## src/rtl/trace_pkg.sv

```systemverilog
// Shared types and widths for the commit trace FIFO.
// Optional feature macro: TRACE_TIMESTAMP_EN adds a per-entry cycle stamp.
package trace_pkg;

    localparam int PC_W    = 32;
    localparam int INST_W  = 32;
    localparam int RADDR_W = 5;
    localparam int DATA_W  = 32;
    localparam int STAMP_W = 32;

    typedef enum logic [1:0] {
        ST_IDLE,
        ST_CAPTURE,
        ST_DRAIN,
        ST_DONE
    } trace_state_t;

    typedef struct packed {
        logic [PC_W-1:0]    pc;
        logic [INST_W-1:0]  inst;
        logic               we;
        logic [RADDR_W-1:0] waddr;
        logic [DATA_W-1:0]  wdata;
`ifdef TRACE_TIMESTAMP_EN
        logic [STAMP_W-1:0] stamp;
`endif
    } trace_entry_t;

endpackage

```

## src/rtl/commit_trace_fifo_if.sv

```systemverilog
// Commit-side inputs, trace output port and status of the commit trace FIFO.
// The master drives commits and out_ready; the slave (the FIFO) drives the rest.
interface commit_trace_fifo_if #(
    parameter int DEPTH = 16
);
    import trace_pkg::*;

    logic                     cap_en;
    logic                     commit_valid;
    logic [PC_W-1:0]          commit_pc;
    logic [INST_W-1:0]        commit_inst;
    logic                     rf_we;
    logic [RADDR_W-1:0]       rf_waddr;
    logic [DATA_W-1:0]        rf_wdata;

    logic                     out_valid;
    logic                     out_ready;
    logic [PC_W-1:0]          out_pc;
    logic [INST_W-1:0]        out_inst;
    logic                     out_we;
    logic [RADDR_W-1:0]       out_waddr;
    logic [DATA_W-1:0]        out_wdata;
    logic [STAMP_W-1:0]       out_stamp;

    logic                     full;
    logic                     empty;
    logic [$clog2(DEPTH):0]   count;
    logic [15:0]              overflow_cnt;
    logic                     done;

    modport master (
        output cap_en, commit_valid, commit_pc, commit_inst, rf_we, rf_waddr, rf_wdata,
        output out_ready,
        input  out_valid, out_pc, out_inst, out_we, out_waddr, out_wdata, out_stamp,
        input  full, empty, count, overflow_cnt, done
    );

    modport slave (
        input  cap_en, commit_valid, commit_pc, commit_inst, rf_we, rf_waddr, rf_wdata,
        input  out_ready,
        output out_valid, out_pc, out_inst, out_we, out_waddr, out_wdata, out_stamp,
        output full, empty, count, overflow_cnt, done
    );

endinterface

```

## src/rtl/trace_fifo_mem.sv

```systemverilog
// First-word-fall-through storage for trace entries: circular buffer with
// power-of-two depth, wrapping pointers and an occupancy count of 0..DEPTH.
module trace_fifo_mem
    import trace_pkg::*;
#(
    parameter int DEPTH = 16
) (
    input  logic                   clk,
    input  logic                   rst,
    input  logic                   wr_en,
    input  trace_entry_t           wr_data,
    input  logic                   rd_en,
    output trace_entry_t           rd_data,
    output logic                   full,
    output logic                   empty,
    output logic [$clog2(DEPTH):0] count
);

    localparam int AW = $clog2(DEPTH);
    localparam int CW = AW + 1;

    trace_entry_t    mem [DEPTH];
    logic [AW-1:0]   wr_ptr;
    logic [AW-1:0]   rd_ptr;
    logic            wr_ok;
    logic            rd_ok;

    // A write into a full buffer is accepted only when the head leaves on the same edge.
    assign empty   = (count == '0);
    assign full    = (count == CW'(DEPTH));
    assign rd_ok   = rd_en && !empty;
    assign wr_ok   = wr_en && (!full || rd_ok);
    assign rd_data = mem[rd_ptr];

    always_ff @(posedge clk) begin
        if (wr_ok) begin
            mem[wr_ptr] <= wr_data;
        end
    end

    always_ff @(posedge clk or posedge rst) begin
        if (rst) begin
            wr_ptr <= '0;
            rd_ptr <= '0;
            count  <= '0;
        end else begin
            if (wr_ok) begin
                wr_ptr <= wr_ptr + AW'(1);
            end
            if (rd_ok) begin
                rd_ptr <= rd_ptr + AW'(1);
            end
            case ({wr_ok, rd_ok})
                2'b10:   count <= count + CW'(1);
                2'b01:   count <= count - CW'(1);
                default: count <= count;
            endcase
        end
    end

endmodule

```

## src/rtl/commit_trace_fifo.sv

```systemverilog
// Captures retired instructions inside a cycle window into a trace FIFO.
// Optional macro TRACE_TIMESTAMP_EN stores the cycle count with each entry.
module commit_trace_fifo
    import trace_pkg::*;
#(
    parameter int DEPTH     = 16,
    parameter int CAP_START = 1,
    parameter int CAP_END   = 152
) (
    input  logic                clk,
    input  logic                rst,
    commit_trace_fifo_if.slave  bus
);

    localparam logic [STAMP_W-1:0] START_C = STAMP_W'(CAP_START);
    localparam logic [STAMP_W-1:0] END_C   = STAMP_W'(CAP_END);

    trace_state_t             state_q;
    trace_state_t             state_d;
    logic [STAMP_W-1:0]       cycle_cnt;
    logic [15:0]              overflow_cnt;
    logic                     in_window;
    logic                     push_req;
    logic                     pop;
    logic                     drop;
    logic                     full;
    logic                     empty;
    logic [$clog2(DEPTH):0]   count;
    trace_entry_t             wr_entry;
    trace_entry_t             head;

    assign in_window = (cycle_cnt >= START_C) && (cycle_cnt < END_C);
    assign push_req  = (state_q == ST_CAPTURE) && bus.commit_valid && in_window;
    assign pop       = !empty && bus.out_ready;
    assign drop      = push_req && full && !pop;

    // Writes to $0 are architecturally invisible, so they are traced as non-writes.
    always_comb begin
        wr_entry       = '0;
        wr_entry.pc    = bus.commit_pc;
        wr_entry.inst  = bus.commit_inst;
        wr_entry.we    = bus.rf_we && (bus.rf_waddr != '0);
        wr_entry.waddr = bus.rf_waddr;
        wr_entry.wdata = bus.rf_wdata;
`ifdef TRACE_TIMESTAMP_EN
        wr_entry.stamp = cycle_cnt;
`endif
    end

    trace_fifo_mem #(
        .DEPTH (DEPTH)
    ) u_mem (
        .clk     (clk),
        .rst     (rst),
        .wr_en   (push_req),
        .wr_data (wr_entry),
        .rd_en   (pop),
        .rd_data (head),
        .full    (full),
        .empty   (empty),
        .count   (count)
    );

    always_ff @(posedge clk or posedge rst) begin
        if (rst) begin
            state_q      <= ST_IDLE;
            cycle_cnt    <= '0;
            overflow_cnt <= '0;
        end else begin
            state_q   <= state_d;
            cycle_cnt <= cycle_cnt + STAMP_W'(1);
            if (drop && (overflow_cnt != 16'hFFFF)) begin
                overflow_cnt <= overflow_cnt + 16'd1;
            end
        end
    end

    // DONE is terminal; only reset re-arms the capture.
    always_comb begin
        state_d = state_q;
        case (state_q)
            ST_IDLE: begin
                if (bus.cap_en) begin
                    state_d = ST_CAPTURE;
                end
            end
            ST_CAPTURE: begin
                if (!bus.cap_en || (cycle_cnt == END_C)) begin
                    state_d = ST_DRAIN;
                end
            end
            ST_DRAIN: begin
                if (empty) begin
                    state_d = ST_DONE;
                end
            end
            ST_DONE: begin
                state_d = ST_DONE;
            end
            default: begin
                state_d = ST_IDLE;
            end
        endcase
    end

    assign bus.out_valid    = !empty;
    assign bus.out_pc       = head.pc;
    assign bus.out_inst     = head.inst;
    assign bus.out_we       = head.we;
    assign bus.out_waddr    = head.waddr;
    assign bus.out_wdata    = head.wdata;
`ifdef TRACE_TIMESTAMP_EN
    assign bus.out_stamp    = head.stamp;
`else
    assign bus.out_stamp    = '0;
`endif
    assign bus.full         = full;
    assign bus.empty        = empty;
    assign bus.count        = count;
    assign bus.overflow_cnt = overflow_cnt;
    assign bus.done         = (state_q == ST_DONE);

endmodule

```

## src/flat_wrapper.sv

```systemverilog
// flat-port wrapper written by rule: the top's interface ports become plain ports
module commit_trace_fifo_flat import trace_pkg::*;
#(
    parameter int DEPTH     = 16,
    parameter int CAP_START = 1,
    parameter int CAP_END   = 152
)
  (clk, rst, bus_cap_en, bus_commit_valid, bus_commit_pc, bus_commit_inst, bus_rf_we, bus_rf_waddr, bus_rf_wdata, bus_out_ready, bus_out_valid, bus_out_pc, bus_out_inst, bus_out_we, bus_out_waddr, bus_out_wdata, bus_out_stamp, bus_full, bus_empty, bus_count, bus_overflow_cnt, bus_done);
  commit_trace_fifo_if #(.DEPTH(DEPTH)) bus_i ();
  input  logic clk;
  input  logic rst;
  input wire logic [$bits(bus_i.cap_en)-1:0] bus_cap_en;
  input wire logic [$bits(bus_i.commit_valid)-1:0] bus_commit_valid;
  input wire logic [$bits(bus_i.commit_pc)-1:0] bus_commit_pc;
  input wire logic [$bits(bus_i.commit_inst)-1:0] bus_commit_inst;
  input wire logic [$bits(bus_i.rf_we)-1:0] bus_rf_we;
  input wire logic [$bits(bus_i.rf_waddr)-1:0] bus_rf_waddr;
  input wire logic [$bits(bus_i.rf_wdata)-1:0] bus_rf_wdata;
  input wire logic [$bits(bus_i.out_ready)-1:0] bus_out_ready;
  output wire logic [$bits(bus_i.out_valid)-1:0] bus_out_valid;
  output wire logic [$bits(bus_i.out_pc)-1:0] bus_out_pc;
  output wire logic [$bits(bus_i.out_inst)-1:0] bus_out_inst;
  output wire logic [$bits(bus_i.out_we)-1:0] bus_out_we;
  output wire logic [$bits(bus_i.out_waddr)-1:0] bus_out_waddr;
  output wire logic [$bits(bus_i.out_wdata)-1:0] bus_out_wdata;
  output wire logic [$bits(bus_i.out_stamp)-1:0] bus_out_stamp;
  output wire logic [$bits(bus_i.full)-1:0] bus_full;
  output wire logic [$bits(bus_i.empty)-1:0] bus_empty;
  output wire logic [$bits(bus_i.count)-1:0] bus_count;
  output wire logic [$bits(bus_i.overflow_cnt)-1:0] bus_overflow_cnt;
  output wire logic [$bits(bus_i.done)-1:0] bus_done;
  assign bus_i.cap_en = bus_cap_en;
  assign bus_i.commit_valid = bus_commit_valid;
  assign bus_i.commit_pc = bus_commit_pc;
  assign bus_i.commit_inst = bus_commit_inst;
  assign bus_i.rf_we = bus_rf_we;
  assign bus_i.rf_waddr = bus_rf_waddr;
  assign bus_i.rf_wdata = bus_rf_wdata;
  assign bus_i.out_ready = bus_out_ready;
  assign bus_out_valid = bus_i.out_valid;
  assign bus_out_pc = bus_i.out_pc;
  assign bus_out_inst = bus_i.out_inst;
  assign bus_out_we = bus_i.out_we;
  assign bus_out_waddr = bus_i.out_waddr;
  assign bus_out_wdata = bus_i.out_wdata;
  assign bus_out_stamp = bus_i.out_stamp;
  assign bus_full = bus_i.full;
  assign bus_empty = bus_i.empty;
  assign bus_count = bus_i.count;
  assign bus_overflow_cnt = bus_i.overflow_cnt;
  assign bus_done = bus_i.done;
  commit_trace_fifo #(.DEPTH(DEPTH), .CAP_START(CAP_START), .CAP_END(CAP_END)) u_core (.clk(clk), .rst(rst), .bus(bus_i));
endmodule
```

## config.mk

```make
export PLATFORM = ihp-sg13g2
export DESIGN_NAME = commit_trace_fifo_flat
export DESIGN_NICKNAME = d
export VERILOG_FILES = /design/src/rtl/trace_pkg.sv /design/src/rtl/commit_trace_fifo_if.sv /design/src/rtl/trace_fifo_mem.sv /design/src/rtl/commit_trace_fifo.sv /design/src/flat_wrapper.sv
export SDC_FILE = /design/constraint.sdc
export NUM_CORES = 1
export LEC_CHECK = 0
export ABC_CLOCK_PERIOD_IN_PS = 3600
export BUFFER_PORTS_ARGS = -buffer_cell sg13g2_buf_1
export CAP_MARGIN = 25
export CORE_MARGIN = 20
export CORE_UTILIZATION = 55
export DETAILED_ROUTE_END_ITERATION = 10
export HOLD_SLACK_MARGIN = 0.1
export PLACE_DENSITY = 0.75
export REMOVE_ABC_BUFFERS = 1
export SYNTH_ARGS = -nofsm -noshare
export SYNTH_HDL_FRONTEND = slang
export SYNTH_SLANG_ARGS = --single-unit
export TNS_END_PERCENT = 1
```

## constraint.sdc

```tcl
create_clock -name clk -period 3.6 [get_ports clk]
set_input_delay 0.72 -clock clk [delete_from_list [all_inputs] [get_ports clk]]
set_output_delay 0.72 -clock clk [all_outputs]
set_load 0.1 [all_outputs]
```

* Word level (Yosys, flattened, before mapping) *
Memory sizes are Yosys's and may differ from the RTL's.
Index checks and enable logic that the tools add are counted.

storage, ports and cells
  register bits after elaboration = 63
  bits in writable memories = 1632
  word-level logic and storage cells = 54
  memories kept = 1

operators by class
  add/sub/neg operators = 6
  $lt $le $gt $ge = 2
  eq/ne operators = 11
  multiplexer cells = 7
  reduce and logical (&&, ||, !) cells = 21

memories
  name              depth  bits a word  rd ports  clocked after memory_dff  wr ports  line                  text
  u_core.u_mem.mem  16     102          1         0                         1         trace_fifo_mem.sv:22  trace_entry_t mem [DEPTH];

operators by type and width
  kind                     count
  $add A32 B1 Y32 const B  1
  $eq A32 B8 Y1 const B    1
  $ge A32 B1 Y1 const B    1
  $lt A32 B8 Y1 const B    1
  $add A16 B1 Y16 const B  1
  $ne A16 B16 Y1 const B   1
  $logic_and A1 B1 Y1      10
  $pmux W5 S2              1
  $add A4 B1 Y4 const B    2
  $pmux W2 S4              1
  $eq A2 B2 Y1 const B     3
  $mux W2                  3
  $add A5 B1 Y5 const B    1
  $eq A5 B5 Y1 const B     1
  $logic_not A5 Y1         1
  $reduce_bool A5 Y1       1
  $sub A5 B1 Y5 const B    1
  $eq A2 B1 Y1 const B     2
  $logic_not A1 Y1         4
  $ne A2 B2 Y1 const B     2
  $reduce_and A3 Y1        1
  $logic_not A2 Y1         1
  $logic_or A1 B1 Y1       2
  $mux W1                  2
  other kinds (2)          2

* Logic depth before layout (Yosys ltp) *
Gate-level depths: netlist (run 1).

  word-level depth = 8
  gate-level depth with buffers = 13
  gate-level depth less buffers = 6

* Modules after synthesis *
From an unflattened synthesis (run 1), not the netlist that was laid out.

unflattened totals
  cell total of the unflattened synthesis = 5024
  area total of the unflattened synthesis = 144220.9 µm²

by module, submodules not included
  module             instances  cells each  area each (µm²)
  trace_fifo_mem     1          4777        139699.5
  commit_trace_fifo  1          247         4521.5

* Worst setup path before layout (run 1) *
Ideal clock, no wire load.

  path type = reg-to-output
  from = register u_core.u_mem.count[0]
  to = output port bus_empty
  arrival time = 1.956 ns
  path slack = 0.924 ns
  cell stages (with the launch flop) = 5
  path buffers = 1
  cell sequence = dfrbpq_1 buf_2 nor4_2 nand2_1 inv_1

between the ends
  longest elaborated chain between the ends = 1

RTL lines
  element                   line                  text
  start: declaration        trace_fifo_mem.sv:16  output logic [$clog2(DEPTH):0] count
  start signal: assignment  trace_fifo_mem.sv:54  2'b10: count <= count + CW'(1);
  start signal: assignment  trace_fifo_mem.sv:55  2'b01: count <= count - CW'(1);
  start signal: assignment  trace_fifo_mem.sv:56  default: count <= count;
  $logic_not A5 Y1          trace_fifo_mem.sv:29  assign empty = (count == '0);
  end: declaration          flat_wrapper.sv:28    output wire logic [$bits(bus_i.empty)-1:0] bus_empty;

Every way passes these cells.

* Final worst setup path (run 1) *
  from = register u_core.u_mem.rd_ptr[0]
  to = output port bus_out_inst[12]

between the ends
  longest elaborated chain between the ends = 1

RTL lines
  element                   line                  text
  start: declaration        trace_fifo_mem.sv:24  logic [AW-1:0] rd_ptr;
  start signal: assignment  trace_fifo_mem.sv:51  rd_ptr <= rd_ptr + AW'(1);
  $mem_v2 Z16 W102          n/a
  end: declaration          flat_wrapper.sv:22    output wire logic [$bits(bus_i.out_inst)-1:0] bus_out_inst;

Every way passes these cells.

==> impl_metrics.tcl, run 1 <==
set metrics [dict create \
    violations "max-fanout violations" \
    cts_setup_buffers 0 \
    clkLatencyLatePin_ns 0.44 \
    die_h_um 552 \
    cts_hold_buf 0 \
    synth.distinct_cells 38 \
    final-hold-violation-count 0 \
    powerDensity_mw_per_mm2 316 \
    path_class "reg2out" \
    tap_cells 0 \
    post-dp-hpwl_um 190000 \
    leakage_uw 6.95 \
    rsz0062_at_grt "no" \
    cts_buffers 261 \
    synth_area_per_cell_um2 30.9 \
    rows 134 \
    relSlewSlack_pct 78.6 \
    cp.arrival_ns 2.50 \
    grt-ovfl-total 0 \
    worst_pin_slew_ns 0.536 \
    synth_area_leaders "dfrbpq_1, mux2_1, mux4_1, buf_16, buf_1" \
    yosysSeqAreaShare_pct 57.6 \
    cpLargestDelayFamily "buffers and inverters" \
    period_share_pct 89.5 \
    wirelength_um 256000 \
    grt_usage_pct 10.7 \
    final_util_pct 64.7 \
    setup_violations 0 \
    synth.top_cell.area_share_pct 57.6 \
    ctsResizeCount 0 \
    run_status "finished with violations" \
    cp_cell_sequence "buf_8 > buf_8 > buf_2 > buf_2 > buf_1 > mux4_1 > mux4_1 > buf_1" \
    stdcell_area_mm2 0.167 \
    ant_nets 0 \
    maxSlewViolCount 0 \
    grt_max_degree 17 \
    period_minus_slack_ns 3.22 \
    via_count 42042 \
    hp-class "reg2reg" \
    placed_cell_area_mm2 0.155 \
    ios 266 \
    drive_above_1_share_pct 7.38 \
    ys_ff_latch 1695 \
    clock_skew_ns 0.0125 \
    final-seq-area_mm2 0.0830 \
    grt_pass1_vias 47830 \
    syn_inst 4670 \
    synth_top_area_cell "dfrbpq_1" \
    cts_tree "built" \
    grt_pass1_wl_um 382000 \
    grt_antenna_before_repair 4 \
    start_util_pct 55.6 \
    finalNetCount 7084 \
    vias_per_cell 6.02 \
    clock.fmax_mhz 310 \
    end_kind "output pin" \
    cpPeakStageDelay_ns 0.33 \
    cts_max_path_buffers 4 \
    pre_cts_ws_ns 0.541 \
    drv_cap 0 \
    drc 0 \
    worstPathRequired_ns 2.88 \
    core-area_mm2 0.259 \
    synth_ff_type "dfrbpq_1" \
    ctsHtreeMaxLevel 5 \
    dr.pass1.iters 4 \
    area_growth_pct 16.2 \
    layout_common_cells "dfrbpq_1, mux2_1, tiehi, buf_1, mux4_1" \
    fillCellCount 11027 \
    netlist_area_mm2 0.144 \
    vdd_drop_max_mv 4.18 \
    cts.sinks 1695 \
    timing.final.ws_setup_ns 0.379 \
    cp.buffers_inverters 6 \
    port_buffers 233 \
    drtIter0Drc 1552 \
    clkTransAtPathRegs_ns 0.02 \
    place_congestion 0.493 \
    drv_fanout 1 \
    final_common_cell "dfrbpq_1" \
    critPathMaxFanout 8 \
    crit_path_top_delay_cell "dfrbpq_1" \
    power_uw 52900 \
    wl_per_cell_um 36.6 \
    die_x_um 552 \
    multiInputGateArea_mm2 0.0516 \
    clockRootBuffer "buf_16" \
    startpoint_type "register" \
    dieArea_mm2 0.305 \
    ys_warn_count 1 \
]
==> through the flow <==
| step | setup TNS [ns] | std cells | hold WS [ns] |
|---|---|---|---|
| 2_1_floorplan | -3768.59 | 5736 | 0.262 |
| 3_3_place_gp | 0 | 6714 | 0.277 |
| 3_5_place_dp | 0 | 6714 | 0.285 |
| 4_1_cts | 0 | 6988 | 0.291 |
| 5_1_grt | 0 | 6988 | 0.307 |
| 6_report | 0 | 6989 | 0.288 |
==> worst paths after layout <==
kind	startpoint	to	slack (ns)	depth (start not counted)
setup / recovery	u_core.u_mem.rd_ptr[0]	bus_out_inst[12]	0.38	8
hold / removal	u_core.cycle_cnt[13]	u_core.cycle_cnt[13]	0.29	1
setup reg to reg	u_core.cycle_cnt[20]	u_core.u_mem.mem[1][74]	0.92	9
hold reg to reg	u_core.cycle_cnt[13]	u_core.cycle_cnt[13]	0.29	1
max in group asynchronous	rst	u_core.cycle_cnt[18]	2.40	5
min in group asynchronous	rst	u_core.bus.overflow_cnt[3]	0.51	2
==> metal layers <==
metal	vias up	routed length, um	GRT usage, %
Metal5	-	124	0
Metal1	22102	-	-
Metal2	19664	133000	24.7
Metal3	264	121000	18.5
Metal4	12	1480	0.0190
==> state kept, by name (all words and copies together), names as in the netlist <==
name / flops
u_core.u_mem.mem: 1632
u_core.cycle_cnt: 32
u_core.bus.overflow_cnt: 16
u_core.u_mem.count: 5
u_core.u_mem.rd_ptr: 4
u_core.u_mem.wr_ptr: 4
u_core.state_q: 2
==> cells in the mapped netlist, types with 4 or more instances <==
cell type,instances
inv_1,18
nor3_2,12
buf_4,32
nor4_2,11
buf_2,18
buf_16,85
xnor2_1,40
nand4_1,14
dfrbpq_1,1695
mux2_1,1634
xor2_1,16
nor2_1,13
mux4_1,510
and2_1,9
nor4_1,5
nor3_1,12
nand3_1,16
nand2b_1,4
buf_8,93
o21ai_1,4
nand2_1,32
buf_1,368
==> cell type report <==
cell class / count / share of cell area [%]
Clock buffer: 273 / 7.39
Sequential cell: 1695 / 49.6
Clock inverter: 1 / 0.00325
Timing Repair Buffer: 978 / 4.94
Antenna cell: 1 / 0.00325
Tie cell: 1664 / 7.21
Inverter: 18 / 0.0585
Multi-Input combinational cell: 2359 / 30.8
==> kinds of logic after synthesis <==
kind of cell	Yosys count	synth area share [%]
DFF	1695	57.6
and+or+nand+nor	146	1.08
other	2	0.0101
buffers and inverters	614	6.56
muxes	2144	34.1
xor gates and xnor gates	56	0.564
AOI/OAI and AO/OA	13	0.0944
==> report_power, final <==
| part | total, uW | switching (uW) | internal, uW |
|---|---|---|---|
| sequential | 26100 | 182 | 25900 |
| combinational | 10100 | 3680 | 6430 |
| clock | 16700 | 5630 | 11000 |
| total | 52900 | 9500 | 43400 |
Power figures use the tool's default switching activity.
==> inputs of run 2 (changes only) <==
--- a/config.mk
+++ b/config.mk
@@ -6,14 +6,13 @@
 export NUM_CORES = 1
 export LEC_CHECK = 0
 export ABC_CLOCK_PERIOD_IN_PS = 3600
-export BUFFER_PORTS_ARGS = -buffer_cell sg13g2_buf_1
+export BUFFER_PORTS_ARGS = -buffer_cell sg13g2_buf_2
 export CAP_MARGIN = 25
 export CORE_MARGIN = 20
 export CORE_UTILIZATION = 55
 export DETAILED_ROUTE_END_ITERATION = 10
 export HOLD_SLACK_MARGIN = 0.1
 export PLACE_DENSITY = 0.75
-export REMOVE_ABC_BUFFERS = 1
 export SYNTH_ARGS = -nofsm -noshare
 export SYNTH_HDL_FRONTEND = slang
 export SYNTH_SLANG_ARGS = --single-unit
==> run 2 against run 1 <==
Against the previous run: maximum frequency up 3.2%; non-clock buffer count fell by 14; cell count decreased by 0.21%; the run still ends with max-fanout violations unresolved; clock power barely moved; largest cell class unchanged; combinational power is essentially flat; critical path type unchanged; utilization increased by 0.13 points; first-iteration DRC count rose by 1.6%; critical endpoint is now bus_out_pc[14]; worst setup slack gained 0.10 ns.
==> impl_metrics.tcl, run 2 (synthesis gave the netlist of run 1 again) <==
set metrics [dict create \
    run_status "finished with violations" \
    violations "max-fanout violations" \
    top_register "u_core.u_mem.mem" \
    die_x_um 552 \
    place_congestion 0.486 \
    diodes 0 \
    swShare_pct 17.9 \
    hp-class "reg2reg" \
    grt_pass1_vias 47591 \
    post-dp-hpwl_um 188000 \
    pwr-share-seq_pct 49.3 \
    rows 134 \
    tap_cells 0 \
    cts_hold_buf 0 \
    layout_common_cells "dfrbpq_1, mux2_1, tiehi, buf_1, mux4_1" \
    setup_violations 0 \
    vdd_drop_max_mv 8.61 \
    clock_skew_ns 0.0101 \
    cts_setup_buffers 0 \
    holdWs_ns 0.291 \
    period_share_pct 86.7 \
    final-hold-violation-count 0 \
    grt_usage_pct 10.6 \
    ctsResizeCount 0 \
    grt_pass1_wl_um 377000 \
    path_class "reg2out" \
    finalNetCount 7070 \
    clockRootBuffer "buf_16" \
    dieArea_mm2 0.305 \
    area_growth_pct 16.5 \
    reg2reg_slack_ns 1.00 \
    critPathMaxFanout 8 \
    p_sw_uw 9490 \
    ant_nets 0 \
    cp.arrival_ns 2.40 \
    pwr-share-comb_pct 19.2 \
    rsz0062_at_grt "no" \
    internal_power_uw 43400 \
    period_minus_slack_ns 3.12 \
    vias_per_cell 6.04 \
    leakage_uw 6.93 \
    setup_tns_ns 0 \
    worstPathRequired_ns 2.88 \
    powerDensity_mw_per_mm2 315 \
    wl_metal4_um 1780 \
    final_common_cell "dfrbpq_1" \
    grt-ovfl-total 0 \
    clock.fmax_mhz 320 \
    wirelength_um 254000 \
    drc 0 \
    clkTransAtPathRegs_ns 0.02 \
    maxSlewViolCount 0 \
    relSlewSlack_pct 72.6 \
    ctsHtreeMaxLevel 5 \
    via_count 42133 \
    port_buffers 233 \
    clkLatencyLatePin_ns 0.45 \
    drv_fanout 1 \
    cts_max_path_buffers 4 \
    drtIter0Drc 1577 \
    grt_antenna_before_repair 2 \
    cts.sinks 1695 \
    wl_per_cell_um 36.4 \
    wl_metal2_um 136000 \
    ios 266 \
    largest_reg_flops 1632 \
    cts_buffers 261 \
    drive_above_1_share_pct 10.4 \
    reg.largest.list "u_core.u_mem.mem: 1632 flops, u_core.cycle_cnt: 32 flops, u_core.bus.overflow_cnt: 16 flops" \
    core-area_mm2 0.259 \
    drv_cap 0 \
    dr_wl_metal3_um 116000 \
    pwr-share-clk_pct 31.5 \
    start_util_pct 55.6 \
    grt_max_degree 17 \
    dr.pass1.iters 4 \
    die_h_um 552 \
    worst_pin_slew_ns 0.686 \
    startpoint_type "register" \
    cts_tree "built" \
    end_kind "output pin" \
]
## run 2: changes by cell type in the layout (fill, tap and decap cells not counted), sizes merged
cell       change
buf           -14
antennanp      -1
## run 2: through the flow
stage / utilization [%] / worst slack (ns) / power, uW / std cells / cell area [um^2]
4_1_cts: 64.8 / 0.280 / 53000 / 6974 / 168000
3_5_place_dp: 60.0 / 0.673 / 36500 / 6700 / 155000
3_3_place_gp: 60.0 / 0.679 / 36500 / 6700 / 155000
6_report: 64.8 / 0.480 / 52900 / 6974 / 168000
5_1_grt: 64.8 / 0.188 / 54000 / 6974 / 168000
2_1_floorplan: - / 0.924 / 34800 / 6332 / 156000
## run 2: per-layer routing
| layer | share of wire [%] | global-route usage [%] | vias up |
|---|---|---|---|
| Metal1 | - | - | 22091 |
| Metal2 | 53 | 25.1 | 19758 |
| Metal3 | 46 | 17.8 | 282 |
| Metal4 | 0.70 | 0.0474 | 2 |
| Metal5 | 0.0055 | 0 | - |
## run 2: critical path: stages (launching register included)
cell,delay [ns]
dfrbpq_1,0.39
buf_1,0.27
buf_2,0.24
buf_1,0.28
mux4_1,0.32
mux4_1,0.23
buf_2,0.21
## run 2: final cells by class
type,count,area [um^2]
Sequential cell,1695,83000
Clock inverter,1,5.44
Multi-Input combinational cell,2359,51600
Tie cell,1664,12100
Inverter,18,98.0
Fill cell,11043,91100
Clock buffer,273,12400
Timing Repair Buffer,964,8630
## run 2: final timing paths
kind                                            startpoint                         end  cells past startpoint
worst max register to register        u_core.cycle_cnt[20]     u_core.u_mem.mem[8][82]                      9
min in group asynchronous                              rst       u_core.u_mem.count[1]                      2
worst min register to register  u_core.bus.overflow_cnt[3]  u_core.bus.overflow_cnt[3]                      1
worst max-delay path                u_core.u_mem.rd_ptr[0]              bus_out_pc[14]                      6
max in group asynchronous                              rst        u_core.cycle_cnt[25]                      5
worst min-delay path            u_core.bus.overflow_cnt[3]  u_core.bus.overflow_cnt[3]                      1
## run 2: power groups by stage
stage	clock network [uW]	logic [uW]	registers, uW
after floorplan	0	8560	26300
after global placement	0	10100	26300
after detailed placement	0	10200	26300
after CTS	16700	10200	26100
after global routing	17400	10500	26100
final	16600	10200	26100
==> inputs of run 3 (changes only) <==
--- a/config.mk
+++ b/config.mk
@@ -5,6 +5,7 @@
 export SDC_FILE = /design/constraint.sdc
 export NUM_CORES = 1
 export LEC_CHECK = 0
+export ABC_AREA = 1
 export ABC_CLOCK_PERIOD_IN_PS = 3600
 export BUFFER_PORTS_ARGS = -buffer_cell sg13g2_buf_2
 export CAP_MARGIN = 25
==> run 3 against run 2 <==
Against the previous run: the flow still finishes with violations (max-fanout violations); maximum frequency down 5.7%; first-iteration DRC count increased to 2.7 times the previous value; hold slack lost 0.0082 ns; sequential share of layout area down 2.2 points.
==> impl_metrics.tcl, run 3 <==
set metrics [dict create \
    drc 0 \
    fillCellCount 12156 \
    post-dp-hpwl_um 241000 \
    drtIter0Drc 4217 \
    end_kind "output pin" \
    wl_per_cell_um 28.6 \
    rows 134 \
    core-area_mm2 0.259 \
    wirelength_um 322000 \
    violations "max-fanout violations" \
    synth.top_cell.area_share_pct 57.5 \
    rsz0062_at_grt "no" \
    synth_ff_type "dfrbpq_1" \
    powerDensity_mw_per_mm2 340 \
    synth_common_cells "nand2_1, o21ai_1, dfrbpq_1" \
    synth.distinct_cells 34 \
    cts_buffers 261 \
    reg.largest.list "u_core.u_mem.mem: 1632 flops, u_core.cycle_cnt: 32 flops, u_core.bus.overflow_cnt: 16 flops" \
    synth_top_area_cell "dfrbpq_1" \
    worst_pin_slew_ns 0.591 \
    die_x_um 553 \
    run_status "finished with violations" \
    ant_nets 0 \
    relSlewSlack_pct 76.4 \
    leakage_uw 6.37 \
    pre_cts_ws_ns 0.459 \
    area_growth_pct 21.4 \
    dr_wl_metal3_um 145000 \
    drive_above_1_share_pct 6.25 \
    timing.final.ws_setup_ns 0.290 \
    maxSlewViolCount 0 \
    clkTransAtPathRegs_ns 0.02 \
    wl_metal2_um 161000 \
    port_buffers 233 \
    ys_warn_count 1 \
    cts_setup_buffers 0 \
    grt_pass1_wl_um 486000 \
    holdWs_ns 0.283 \
    place_congestion 0.488 \
    synth_area_per_cell_um2 16.7 \
    vdd_drop_max_mv 7.28 \
    grt_antenna_before_repair 0 \
    diodes 0 \
    worstPathRequired_ns 2.88 \
    critPathMaxFanout 8 \
    wl_metal4_um 15400 \
    hp-class "reg2reg" \
    synth_area_leaders "dfrbpq_1, o21ai_1, nand2_1, nand3_1, nand2b_1" \
    yosysSeqAreaShare_pct 57.5 \
    tap_cells 0 \
    placed_cell_area_mm2 0.163 \
    path_class "reg2out" \
    syn_inst 8635 \
    clock.fmax_mhz 302 \
    clock_skew_ns 0.0152 \
    cts_tree "built" \
    cts.sinks 1695 \
    final_common_cell "nand2_1" \
    setup_violations 0 \
    clkLatencyLatePin_ns 0.45 \
    period_minus_slack_ns 3.31 \
    finalNetCount 11338 \
    clockRootBuffer "buf_16" \
    vias_per_cell 6.06 \
    ios 266 \
    grt_usage_pct 13.2 \
    period_share_pct 91.9 \
    cp.arrival_ns 2.59 \
    via_count 68110 \
    largest_reg_flops 1632 \
    grt_pass1_vias 67355 \
    ys_ff_latch 1695 \
    setup_tns_ns 0 \
    start_util_pct 55.7 \
    dieArea_mm2 0.305 \
    grt_max_degree 17 \
    die_h_um 553 \
    drv_fanout 1 \
    startpoint_type "register" \
    layout_common_cells "nand2_1, o21ai_1, dfrbpq_1, tiehi, buf_1" \
    netlist_area_mm2 0.145 \
    grt-ovfl-total 0 \
    final-hold-violation-count 0 \
    dr.pass1.iters 5 \
    ctsHtreeMaxLevel 5 \
    cts_max_path_buffers 4 \
    synth.most_common_cell "nand2_1" \
    top_register "u_core.u_mem.mem" \
    drv_cap 0 \
    stdcell_area_mm2 0.176 \
]
-- run 3: final timing paths --
path	from	to	slack, ns	cells past startpoint
worst max-delay path	u_core.u_mem.rd_ptr[1]	bus_out_pc[30]	0.29	9
worst min-delay path	u_core.u_mem.mem[0][89]	u_core.u_mem.mem[0][89]	0.28	2
worst max register to register	u_core.cycle_cnt[9]	u_core.u_mem.mem[6][21]	0.73	11
worst min register to register	u_core.u_mem.mem[0][89]	u_core.u_mem.mem[0][89]	0.28	2
max in group asynchronous	rst	u_core.u_mem.rd_ptr[0]	2.29	4
min in group asynchronous	rst	u_core.cycle_cnt[25]	0.66	2
-- run 3: per-stage QoR --
stage / cells / total power (uW) / utilization [%]
global route: 11242 / 61400 / 67.7
global placement: 10968 / 42800 / 62.9
CTS: 11242 / 59500 / 67.6
detailed placement: 10968 / 42900 / 62.9
floorplan: 10297 / 35200 / -
finish: 11242 / 59600 / 67.7
-- run 3: cell families after synthesis --
kind of cell              Yosys count  share of synthesized area [%]
muxes                              24                          0.301
and+or+nand+nor                  3448                           19.1
DFF                              1695                           57.5
xor gates and xnor gates           39                          0.392
AOI/OAI and AO/OA                2384                           15.6
buffers and inverters            1043                           7.19
other                               2                         0.0100
-- run 3: timing repair --
| item | 4_1_cts | 5_1_grt |
|---|---|---|
| gates resized for setup | 0 | 12 |
| hold buffers | 0 | 0 |
| endpoints found under the setup margin | 0 | 19 |
-- run 3: layout make-up --
| cell class | instances | area (um^2) | share of cell area [%] |
|---|---|---|---|
| Timing Repair Buffer | 1518 | 15800 | 9.02 |
| Clock buffer | 273 | 12400 | 7.06 |
| Clock inverter | 1 | 5.44 | 0.00310 |
| Inverter | 196 | 1090 | 0.622 |
| Multi-Input combinational cell | 5895 | 51100 | 29.1 |
| Sequential cell | 1695 | 83000 | 47.3 |
| Tie cell | 1664 | 12100 | 6.88 |
-- run 3: worst max-delay path: stages, from the launching register on --
cell	delay, ns
dfrbpq_1	0.33
nand2_2	0.20
inv_1	0.13
buf_2	0.16
buf_1	0.21
buf_1	0.27
a22oi_1	0.18
a21o_1	0.15
a22oi_1	0.32
buf_16	0.19
-- run 3: power breakdown --
part,switching (uW),total [uW],internal [uW]
clock,5680,16700,11000
sequential,130,26000,25800
combinational,10800,16900,6090
total,16700,59600,42900
-- run 3: routing by layer --
layer   share of wire [%]  up-vias  global-route usage, %
Metal5              0.063        -                 0.0210
Metal4                4.8       17                  0.337
Metal3                 45     2426                   21.5
Metal2                 50    31766                   31.7
Metal1                  -    33901                      -
